## src/rtl/fifo_drain_pkg.sv

```systemverilog
`default_nettype none
// ============================================================================
// Module      : fifo_drain_pkg
// Description : Shared types and helpers for the FIFO read-side drain controller.
// Revision    : 1.0 - initial release
// ============================================================================
package fifo_drain_pkg;

    typedef enum logic [1:0] {
        ST_IDLE = 2'd0,
        ST_RUN  = 2'd1,
        ST_STOP = 2'd2,
        ST_ERR  = 2'd3
    } state_t;

    // Occupancy counter width; covers 0..8 buffered words.
    localparam int c_occ_w = 4;

    function automatic int clog2(input int value);
        int w;
        w = 0;
        while ((1 << w) < value) w++;
        return w;
    endfunction

endpackage
`default_nettype wire

```

## src/rtl/fifo_drain_buf.sv

```systemverilog
`default_nettype none
// ============================================================================
// Module      : fifo_drain_buf
// Description : BUF_DEPTH-entry circular elastic buffer with push/pop and occupancy.
// Revision    : 1.0 - initial release
// ============================================================================
module fifo_drain_buf
    import fifo_drain_pkg::*;
#(
    parameter int DATA_WIDTH = 16,
    parameter int BUF_DEPTH  = 3
) (
    input  logic                  clk,
    input  logic                  rst,
    input  logic                  push,
    input  logic [DATA_WIDTH-1:0] push_data,
    input  logic                  pop,
    output logic [c_occ_w-1:0]    occ,
    output logic [DATA_WIDTH-1:0] head_data
);

    localparam int                 c_ptr_w = clog2(BUF_DEPTH);
    localparam logic [c_ptr_w-1:0] c_last  = c_ptr_w'(BUF_DEPTH - 1);

    logic [DATA_WIDTH-1:0] r_mem [BUF_DEPTH];
    logic [c_ptr_w-1:0]    r_head;
    logic [c_ptr_w-1:0]    r_tail;
    logic [c_occ_w-1:0]    r_occ;
    logic                  w_pop;

    assign w_pop = pop && (r_occ != '0);

    function automatic logic [c_ptr_w-1:0] ptr_next(input logic [c_ptr_w-1:0] p);
        return (p == c_last) ? '0 : p + 1'b1;
    endfunction

    always_ff @(posedge clk) begin
        if (rst) begin
            r_head <= '0;
            r_tail <= '0;
            r_occ  <= '0;
            for (int i = 0; i < BUF_DEPTH; i++) begin
                r_mem[i] <= '0;
            end
        end else begin
            if (push) begin
                r_mem[r_tail] <= push_data;
                r_tail        <= ptr_next(r_tail);
            end
            if (w_pop) begin
                r_head <= ptr_next(r_head);
            end
            if (push && !w_pop) begin
                r_occ <= r_occ + 1'b1;
            end else if (!push && w_pop) begin
                r_occ <= r_occ - 1'b1;
            end
        end
    end

    assign occ       = r_occ;
    assign head_data = r_mem[r_head];

endmodule
`default_nettype wire

```

## src/rtl/fifo_drain_ctrl.sv

```systemverilog
`default_nettype none
// ============================================================================
// Module      : fifo_drain_ctrl
// Description : FIFO read-side controller feeding a valid/ready stream.
//               Define FIFO_DRAIN_PERF_EN to add stall/starve counters.
// Revision    : 1.0 - initial release
// ============================================================================
module fifo_drain_ctrl
    import fifo_drain_pkg::*;
#(
    parameter int DATA_WIDTH = 16,
    parameter int BUF_DEPTH  = 3,
    parameter int CNT_WIDTH  = 16
) (
    input  logic                  clk,
    input  logic                  rst,
    input  logic                  enable,
    input  logic                  fifo_empty,
    input  logic                  fifo_underflow,
    input  logic [DATA_WIDTH-1:0] fifo_data_out,
    output logic                  fifo_rd_en,
    output logic                  m_valid,
    input  logic                  m_ready,
    output logic [DATA_WIDTH-1:0] m_data,
    output logic [CNT_WIDTH-1:0]  words_read,
    output logic                  err
`ifdef FIFO_DRAIN_PERF_EN
    ,
    output logic [CNT_WIDTH-1:0]  stall_cycles,
    output logic [CNT_WIDTH-1:0]  starve_cycles
`endif
);

    localparam logic [c_occ_w:0] c_depth = (c_occ_w + 1)'(BUF_DEPTH);

    state_t               r_state;
    state_t               w_state_nxt;
    logic                 r_inflight;
    logic [CNT_WIDTH-1:0] r_words_read;
    logic [c_occ_w-1:0]   w_occ;
    logic [c_occ_w:0]     w_pending;
    logic                 w_pop;

    // Reads already issued count against buffer space so a full buffer never overflows.
    assign w_pending = {1'b0, w_occ} + {{c_occ_w{1'b0}}, r_inflight};
    assign m_valid   = (w_occ != '0);
    assign w_pop     = m_valid && m_ready;
    assign err       = (r_state == ST_ERR);
    assign words_read = r_words_read;

    always_comb begin
        w_state_nxt = r_state;
        fifo_rd_en  = 1'b0;
        case (r_state)
            ST_IDLE: begin
                if (enable) w_state_nxt = ST_RUN;
            end
            ST_RUN: begin
                fifo_rd_en = !rst && !fifo_empty && (w_pending < c_depth);
                if (fifo_underflow)  w_state_nxt = ST_ERR;
                else if (!enable)    w_state_nxt = ST_STOP;
            end
            ST_STOP: begin
                if (fifo_underflow)                       w_state_nxt = ST_ERR;
                else if ((w_occ == '0) && !r_inflight)    w_state_nxt = ST_IDLE;
                else if (enable)                          w_state_nxt = ST_RUN;
            end
            default: begin
                w_state_nxt = r_state;
            end
        endcase
    end

    always_ff @(posedge clk) begin
        if (rst) begin
            r_state      <= ST_IDLE;
            r_inflight   <= 1'b0;
            r_words_read <= '0;
        end else begin
            r_state    <= w_state_nxt;
            r_inflight <= fifo_rd_en;
            if (w_pop) begin
                r_words_read <= r_words_read + 1'b1;
            end
        end
    end

    fifo_drain_buf #(
        .DATA_WIDTH (DATA_WIDTH),
        .BUF_DEPTH  (BUF_DEPTH)
    ) u_buf (
        .clk       (clk),
        .rst       (rst),
        .push      (r_inflight),
        .push_data (fifo_data_out),
        .pop       (w_pop),
        .occ       (w_occ),
        .head_data (m_data)
    );

`ifdef FIFO_DRAIN_PERF_EN
    logic [CNT_WIDTH-1:0] r_stall;
    logic [CNT_WIDTH-1:0] r_starve;

    always_ff @(posedge clk) begin
        if (rst) begin
            r_stall  <= '0;
            r_starve <= '0;
        end else begin
            if (m_valid && !m_ready && (r_stall != '1)) begin
                r_stall <= r_stall + 1'b1;
            end
            if ((r_state == ST_RUN) && fifo_empty && (w_occ == '0) && (r_starve != '1)) begin
                r_starve <= r_starve + 1'b1;
            end
        end
    end

    assign stall_cycles  = r_stall;
    assign starve_cycles = r_starve;
`endif

endmodule
`default_nettype wire

```

## config.mk

```make
export PLATFORM = asap7
export DESIGN_NAME = fifo_drain_ctrl
export DESIGN_NICKNAME = d
export VERILOG_FILES = /design/src/rtl/fifo_drain_pkg.sv /design/src/rtl/fifo_drain_buf.sv /design/src/rtl/fifo_drain_ctrl.sv
export SDC_FILE = /design/constraint.sdc
export NUM_CORES = 1
export LEC_CHECK = 0
export ABC_AREA = 1
export BUFFER_PORTS_ARGS = -buffer_cell BUFx2_ASAP7_75t_R
export CAP_MARGIN = 5
export CORE_UTILIZATION = 36
export CORNER = BC
export CTS_CLUSTER_SIZE = 28
export DETAILED_ROUTE_END_ITERATION = 10
export PLACE_DENSITY = 0.63
export SETUP_SLACK_MARGIN = 50.0
export SYNTH_ARGS = -nofsm -noshare
export SYNTH_HDL_FRONTEND = slang
export SYNTH_SLANG_ARGS = --single-unit
```

## constraint.sdc

```tcl
# times in ps, capacitances in fF
create_clock -name clk -period 260 [get_ports clk]
set_input_delay 52 -clock clk [delete_from_list [all_inputs] [get_ports clk]]
set_output_delay 52 -clock clk [all_outputs]
set_load 2 [all_outputs]
```

### Yosys cells after proc, flatten, opt, wreduce, memory -nomap -nowiden

Memories as Yosys holds them, arrays and structs flattened. A register that Yosys moved wholly into a read port is not among the register bits.
Index checks and enable logic that the tools add are counted.

| cells by class | value |
|---|---|
| add/sub/neg operators | 6 |
| magnitude comparators | 1 |
| equality and inequality tests | 6 |
| multiplexer cells | 21 |
| reductions and logical operators | 18 |

Operators with widths:

| cell | number |
|---|---|
| 2-bit 2-to-1 mux | 10 |
| 16-bit by 1-bit adder with 16-bit output (second input constant) | 1 |
| 16-bit 2-to-1 mux | 1 |
| 16-bit OR reduction | 1 |
| 2-bit equality test (second input constant) | 4 |
| 4-bit 2-to-1 mux | 2 |
| 1-bit logical AND | 7 |
| 1-bit 2-to-1 mux | 7 |
| 2-bit case mux with 3 select lines | 1 |
| 4-bit by 1-bit adder with 5-bit output | 1 |
| 5-bit by 2-bit less-than comparator with 1-bit output (second input constant) | 1 |
| 2-bit by 1-bit adder with 2-bit output (second input constant) | 2 |
| 4-bit by 1-bit adder with 4-bit output (second input constant) | 1 |
| 1-bit logical NOT | 4 |
| 4-bit logical NOT | 1 |
| 4-bit nonzero test | 1 |
| 4-bit by 1-bit subtractor with 4-bit output (second input constant) | 1 |
| 3-bit inequality test (second input constant) | 1 |
| 3-bit nonzero test | 1 |
| 2-bit by 1-bit equality test with 1-bit output (second input constant) | 1 |
| 2-bit logical NOT | 1 |
| 2-bit AND reduction | 1 |
| 2-bit nonzero test | 1 |

| storage, ports and cells | value |
|---|---|
| register bits after elaboration | 27 |
| bits in writable memories | 48 |
| output and inout port bits | 35 |
| logic and storage cells | 59 |
| memories | 1 |

Memories:

| memory | depth | bits a word | rd ports | clocked after memory_dff | write ports | line | source |
|---|---|---|---|---|---|---|---|
| u_buf.r_mem | 3 | 16 | 1 | 1 | 3 | fifo_drain_buf.sv:25 | `logic [DATA_WIDTH-1:0] r_mem [BUF_DEPTH];` |

### Logic depth before layout (Yosys ltp)

Gate-level depths: netlist (run 1).

| depth | value |
|---|---|
| depth after elaboration | 6 |
| mapped depth | 9 |
| mapped depth without buffers | 8 |

### Cells and area by module

From an unflattened synthesis (run 1), not the netlist that was laid out.

| unflattened totals | value |
|---|---|
| cells, all modules | 519 |
| area total of the unflattened synthesis | 66.864 µm² |

By module, submodules not included:

| module | instances | cells each | area an instance (µm²) |
|---|---|---|---|
| fifo_drain_buf | 1 | 359 | 48.027 |
| fifo_drain_ctrl | 1 | 160 | 18.837 |

### Least setup slack after synthesis (run 1)

OpenSTA, ideal clock, no wires.

| path | value |
|---|---|
| path kind | flip-flop to flip-flop |
| start point | register u_buf.r_occ[0], in the netlist u_buf.occ[0] |
| end point | register u_buf.r_occ[2], in the netlist u_buf.occ[2] |
| library setup time | 14.6 ps |
| arrival | 201.0 ps |
| required time | 245.4 ps |
| slack | 44.4 ps |
| stages on the path, launching flop included | 9 |
| buffers on the path | 0 |
| clock period less this slack | 215.6 ps |
| path through | DFFHQNx1 NAND2x2 OAI21x1 NAND2x1 INVx1 FAx1 NOR2x1 OA21x2 NOR3x1 |

| between the ends | value |
|---|---|
| word-level cells in the longest chain between the ends | 6 |
| elaborated cells between the ends (all ways) | 11 |

Ends and longest elaborated chain:

| item | line | source |
|---|---|---|
| from (decl) | fifo_drain_buf.sv:28 | `logic [c_occ_w-1:0] r_occ;` |
| from (signal assigned) | fifo_drain_buf.sv:54 | `r_occ <= r_occ + 1'b1;` |
| from (signal assigned) | fifo_drain_buf.sv:56 | `r_occ <= r_occ - 1'b1;` |
| parallel branches: the longest is 6 deep, another holds 4-bit by 1-bit subtractor with 4-bit output | - |  |

Several ways; the timed one is not identified. The select of a mux whose other input is x is not followed.
A chain may end at the register's enable or synchronous reset.

==> run metrics, run 1 <==
Final setup viols=0; CTS max path bufs=2; vias in the first global route=between 4000 and 5000; hold path startpoint=fifo_data_out[4]; syn nets=499; area of the multi-input gates=28.3 µm²; status=complete, no violations; P_int=between 1 and 1.5 mW; wire length per cell=1.84 µm; Mean Syn Cell Area=0.128 µm²; DIE WIDTH=15.0 µm; cts hold-fix bufs=0; share of cells above drive strength 1=roughly a quarter; crit path cell chain=INVx3 > BUFx6f > AO21x1 > AO21x1 > NAND2x1 > BUFx3; Synth area leaders=DFFHQNx1 (45%), AO21x1 (10%), AO22x1 (10%); CP bufs+invs=3; RSZ-0062 raised after global routing=true; Power, Total=1.68 mW; Reg clk slew, reported paths=roughly 22 ps; Final Max Slew Viols=0; #FFs+latches synth=93; Crit path largest cell delay=50 ps; die height=15.0 µm; ys flop type=DFFHQNx1; Seq pwr share=between 30% and 40%; Final min period=241 ps; Worst-Skew Late Latency=49 ps; post-synth top area share=44.5%; clock network power share=20.4%; Final TNS setup=0 ps; combinational share of power=40.7%; starting density of the core=37.0%; NetSw=574 µW; Crit path arrival time=between 150 and 200 ps; Avg Vias per Cell=6.46; relative slew slack=~75%; Overflow after GRT=0; Die Area=225 µm²; Root Driver=BUFx4; endpoint type of the worst setup path=output port; clock sink count=93; Final Hold Viols=0; Mapped Area=60.9 µm²; floorplan row count=47; CP max stage cell=DFFHQNx2; Mapped Cells=476; Core Box Area=164 µm²; Ports=57; Synth area leader=DFFHQNx1; DP Wirelength=768 µm; via count=4119; Residual DRC=0; Total Nets Final=563; register area=27.2 µm²; final hold slack=17.6 ps; reg2reg start=u_buf.occ[0]$_SDFFE_PP0P_; GPL Wtd Cong=0.529; Pwr per Cell Area=23800 mW/mm²; Critical Path RT=208 ps; Max VDD drop=4.82 mV; Post-Route WL=1180 µm; Fmax=about 4.1 GHz; critical path type=reg2out; Clock Skews=about 3.2 ps; TritonCTS Buffers=9; fraction of registers with async set/reset=0%; crit-path most repeated cell=AO21x1; post-route antenna net violation count=0; First-pass DRT Iterations=2; cell family with most CP delay=flip-flops; worst slew pin tran=80.1 ps; first-pass GRT wire length=1920 µm; CTS tree=built; Fillers=837; crit share post-route=about 90%; pin count of the biggest net entering global routing=33; flop-to-flop setup slack=61 ps; Yosys warning total=1; Setup crit start kind=register; Initial DRC Count=69; leak pwr=42.2 nW; Hold WC Path Type=in2reg; H-tree levels=3; n_diodes=0; number of max-cap violations=0; worst-path fanout max=6; distinct cell type count after synthesis=23; I/O Buffers=56; Total Routing Usage GR=6.64%; Area Overhead vs Synth=16.2%; Seq/Total Area, Yosys=44.5%; switching fraction of total power=34.1%
registers in the layout (all words and copies together) (netlist names), named ones only:
signal / count
u_buf.r_mem: 64
u_buf.r_tail: 2
r_state: 2
u_buf.r_head: 2
r_inflight: 1
words_read: 16
u_buf.occ: 4
layout make-up:
| cell class | instances | area share, % |
|---|---|---|
| Clock buffer | 12 | 2.12 |
| Clock inverter | 3 | 0.721 |
| Inverter | 87 | 5.50 |
| Multi-Input combinational cell | 273 | 40.0 |
| Sequential cell | 93 | 38.5 |
| Tap cell | 94 | 3.87 |
| Timing Repair Buffer | 76 | 9.36 |
metrics by stage:
stage	setup WS (ps)	utilization [%]	area (µm²)	cells
after floorplan	52.8	-	60.9	476
after global placement	46.0	40.6	66.8	610
after detailed placement	41.3	40.6	66.8	610
after CTS	17.7	43.0	70.7	638
after global routing	10.9	43.0	70.8	638
final	18.9	43.0	70.8	638
kinds of logic after synthesis:
| logic type | share of synthesized area (%) |
|---|---|
| compound gates | 29.0 |
| simple gates | 16.9 |
| flops | 44.5 |
| fa+ha+maj | 0.335 |
| buf+inv | 9.03 |
| xor+xnor | 0.263 |
final timing paths:
path / end / cells past startpoint
max: m_data[1] / 6
min: u_buf.r_mem[2][4]$_SDFFCE_PN0P_ / 2
max reg2reg: u_buf.occ[2]$_SDFFE_PP0P_ / 8
min reg2reg: words_read[12]$_SDFFE_PP0P_ / 1
layout by cell type, fill, tap and decap left out, drive strengths merged:
cell type  netlist  routed
NAND2           50      50
CKINVDC          0       1
OA21            26      26
BUF             23      88
OAI21            8       8
OR5              1       1
OA211            2       2
AND3            11      11
INV             87      89
AO21            74      74
FA               1       1
AO22            48      48
OR4              2       2
AND2             4       4
NOR2            28      28
DFFHQN          93      93
XOR2             1       1
AOI21            9       9
NAND3            2       2
NOR3             6       6
power groups by stage:
| stage | registers [mW] | clock network, mW | logic (mW) |
|---|---|---|---|
| 2_1_floorplan | 0.675 | 0 | 0.474 |
| 3_3_place_gp | 0.681 | 0 | 0.582 |
| 3_5_place_dp | 0.682 | 0 | 0.588 |
| 4_1_cts | 0.654 | 0.350 | 0.688 |
| 5_1_grt | 0.657 | 0.365 | 0.718 |
| 6_report | 0.654 | 0.344 | 0.685 |
layer usage:
layer	GRT usage, %	wire length [µm]
M2	14.0	475
M3	13.4	568
M4	3.06	100
M5	1.85	32
M6	0	0
M7	0	0
Yosys cell counts (5+ instances only):
| library cell | n |
|---|---|
| AND3x1 | 11 |
| AO21x1 | 73 |
| AO22x1 | 48 |
| AOI21x1 | 9 |
| BUFx2 | 23 |
| DFFHQNx1 | 93 |
| INVx1 | 86 |
| NAND2x1 | 45 |
| NAND2x2 | 5 |
| NOR2x1 | 24 |
| NOR3x1 | 6 |
| OA21x2 | 26 |
| OAI21x1 | 8 |
what timing repair did:
item | in CTS | in global routing
gates resized for setup | 36 | 1
setup buffers | 10 | 0
cloned | 3 | 0
hold endpoints to repair | 0 | 0
pin swaps | 3 | 2
endpoints found under the setup margin | 22 | 18
Note: power is estimated with default switching activity, not from simulation.
==> inputs of run 2 (changes only) <==
- ABC_AREA: 1 -> 0
- CORE_ASPECT_RATIO: unset -> 0.7
- PLACE_DENSITY: 0.63 -> 0.62
==> run 2 against run 1 <==
Effect of this change: hold slack improved by 0.92 ps; cell area rose by 6.7%; register-to-register slack got worse by 2 ps; clock power fell by 7.0%; utilization fell by 1.1 points; fmax fell by 3.5%; setup slack got worse by 8.8 ps; highest routed layer unchanged; flip-flop and latch count did not move; clock skew fell by 0.078 ps; critical path depth fell by 1; area after synthesis rose by 9.7%; non-clock buffer count rose by 2.
==> run metrics, run 2 <==
status=complete, no violations; Overflow after GRT=0 (unchanged); most frequent cells in the layout=DFFHQNx1 (88), OA21x2 (70), INVx1 (62), OAI21x1 (50), AO21x1 (43); Max VDD drop=6.38 mV (+32%); floorplan row count=41 (-13%); final hold slack=18.5 ps (+0.921 ps); fraction of registers with async set/reset=0% (unchanged); Mean Syn Cell Area=0.128 µm² (+0.22%); worst slew pin tran=94.2 ps (+14.0 ps); Mapped Area=66.8 µm² (+9.7%); Largest register FFs=64 (unchanged); n_diodes=0 (unchanged); Pwr per Cell Area=17800 mW/mm² (-25%); Setup crit start kind=register; most common cell after layout, fill and taps aside=DFFHQNx1; Reg clk slew, reported paths=21 ps (about the same); Final Hold Viols=0 (unchanged); post-synth top area share=40.6% (-3.9 points); share of cells above drive strength 1=39.9% (+13 points); crit share post-route=96.1% (+3.4 points); reg2reg start=u_buf.occ[1]$_SDFFE_PP0P_; First-pass DRT Iterations=2 (unchanged); cts hold-fix bufs=0 (unchanged); I/O Buffers=56 (unchanged); first-pass GRT wire length=2140 µm (+11%); Avg Vias per Cell=7.12 (+10%); ys flop type=DFFHQNx1; vias in the first global route=4391 (+8.4%); Reg2Reg Depth=5 (-3); syn nets=544 (+9.0%); relative slew slack=70.6% (-4.4 points); TritonCTS Buffers=9 (unchanged); Hold EP=u_buf.r_mem[1][4]$_SDFFCE_PN0P_; #FFs+latches synth=93 (unchanged); Initial DRC Count=30 (-57%); die height=13.4 µm (-11%); Crit path arrival time=198 ps (+9 ps); Power, Total=1.34 mW (-20%); post-route antenna net violation count=0 (unchanged); distinct cell type count after synthesis=32 (+39%); CTS tree=built; Finished Core Util=42.0% (-1.1 points); Seq/Total Area, Yosys=40.6% (-3.9 points); Root Driver=BUFx4; DIE WIDTH=18.3 µm (+22%); Worst-Skew Late Latency=49 ps (about the same); hold path startpoint=fifo_data_out[4]; Clock Skews=3.11 ps (-0.0778 ps); Fmax=4.00 GHz (-3.5%); Critical Path RT=208 ps (about the same); Synth area leader=DFFHQNx1; Post-Route WL=1320 µm (+12%); H-tree levels=3 (unchanged); Ports=57 (unchanged); CTS max path bufs=2 (unchanged); M4 routed WL=102 µm (+2.0%); Yosys warning total=1 (unchanged); WHS Path Cells=2 (unchanged); M3 routed wirelength=583 µm (+2.6%); Total Routing Usage GR=6.72% (+0.086 points); Core Box Area=180 µm² (+9.4%); Synth area leaders=DFFHQNx1 (41%), OA21x2 (11%), OAI21x1 (8.7%); Final setup viols=0 (unchanged); count leader, synth=DFFHQNx1; M2 WL=600 µm (+26%); leak pwr=51.1 nW (+21%); Final Non-Filler Cells=658 (+3.1%); Final Max Slew Viols=0 (unchanged); starting density of the core=37.1% (+0.098 points); Die Area=245 µm² (+8.8%); flop-to-flop setup slack=59 ps (-2 ps); Post-synth top cells=DFFHQNx1 (93), OA21x2 (70), INVx1 (64), OAI21x1 (50), AO21x1 (43); Hold WC Path Type=in2reg; Final min period=250 ps (+8.84 ps); wire length per cell=2.01 µm (+9.0%); Placed Instances=632 (+3.6%); DP Wirelength=837 µm (+9.1%); endpoint type of the worst setup path=output port; worst r2r dst=words_read[10]$_SDFFE_PP0P_; RSZ-0062 raised after global routing=true; critical path type=reg2out; pin count of the biggest net entering global routing=33 (unchanged); Residual DRC=0 (unchanged); number of max-cap violations=0 (unchanged); worst-path fanout max=32 (+26); Total Nets Final=595 (+5.7%); Biggest register=u_buf.r_mem; clock sink count=93 (unchanged); via count=4685 (+14%); GPL Wtd Cong=0.512 (-3.2%); Area Overhead vs Synth=13.0%; Mapped Cells=521 (+9.5%); Final TNS setup=0 ps (unchanged)
==> run 2: cell types whose count changed after synthesis, sizes merged, moves of 8 or more <==
cell   before  now
INV        87   64
NAND2      50   34
AO22       48    0
AO21       74   45
OAI21       8   50
OA21       26   70
OA211       2   18
OR4         2   10
BUF        23   38
==> run 2: how the worst max path moves through the flow <==
stage	to	start	cells past startpoint	slack (ps)
final	m_data[13]	register	5	10
after global routing	m_data[12]	register	6	4
after CTS	m_data[13]	register	6	10
after detailed placement	u_buf.occ[2]$_SDFFE_PP0P_	m_ready	8	34
after global placement	u_buf.occ[2]$_SDFFE_PP0P_	m_ready	8	36
after floorplan	u_buf.occ[2]$_SDFFE_PP0P_	u_buf.occ[0]$_SDFFE_PP0P_	8	47
==> run 2: through the flow <==
step | worst slack [ps] | instance area, µm²
final | 10.1 | 75.5
after global routing | 4.29 | 75.5
after detailed placement | 33.9 | 71.5
after CTS | 10.3 | 75.3
after floorplan | 47.0 | 66.9
after global placement | 36.3 | 71.5
==> run 2: logic make-up after synthesis <==
kind of cell,Yosys count,share of synthesized area (%)
fa+ha+maj,1,0.306
compound gates,195,31.9
flops,93,40.6
buf+inv,102,8.58
xor+xnor,4,0.960
simple gates,126,17.7
==> run 2: area by class of cell <==
cell class                      count  area, µm²
Tap cell                           82       2.39
Fill cell                         901        104
Inverter                           64       2.83
Timing Repair Buffer               78       7.07
Clock buffer                       12       1.39
Multi-Input combinational cell    326       34.4
Sequential cell                    93       27.2
Clock inverter                      3      0.219
==> run 2: routing by layer <==
layer,GRT usage (%),part of all wire [%]
M2,16.0,45
M3,12.4,44
M4,2.85,7.7
M5,1.76,2.7
M6,0,0
M7,0,0
==> run 2: what timing repair did <==
action / in CTS / in global routing
setup buffers: 7 / 1
gates resized for setup: 36 / 2
gates cloned: 3 / 0
pin swaps: 8 / 9
setup endpoints to repair: 19 / 18
==> run 2: report_power, final <==
group	internal, mW	total [mW]	switching, mW
sequential	0.599	0.636	0.0363
combinational	0.190	0.390	0.200
clock	0.133	0.320	0.186
total	0.923	1.34	0.422
==> run 2: worst max-delay path, cell delays in order, from the launching register on <==
cell and delay [ps]:
DFFHQNx2 44, BUFx6f 18, BUFx12f 20, OA211x2 26
AO21x1 19, BUFx3 15
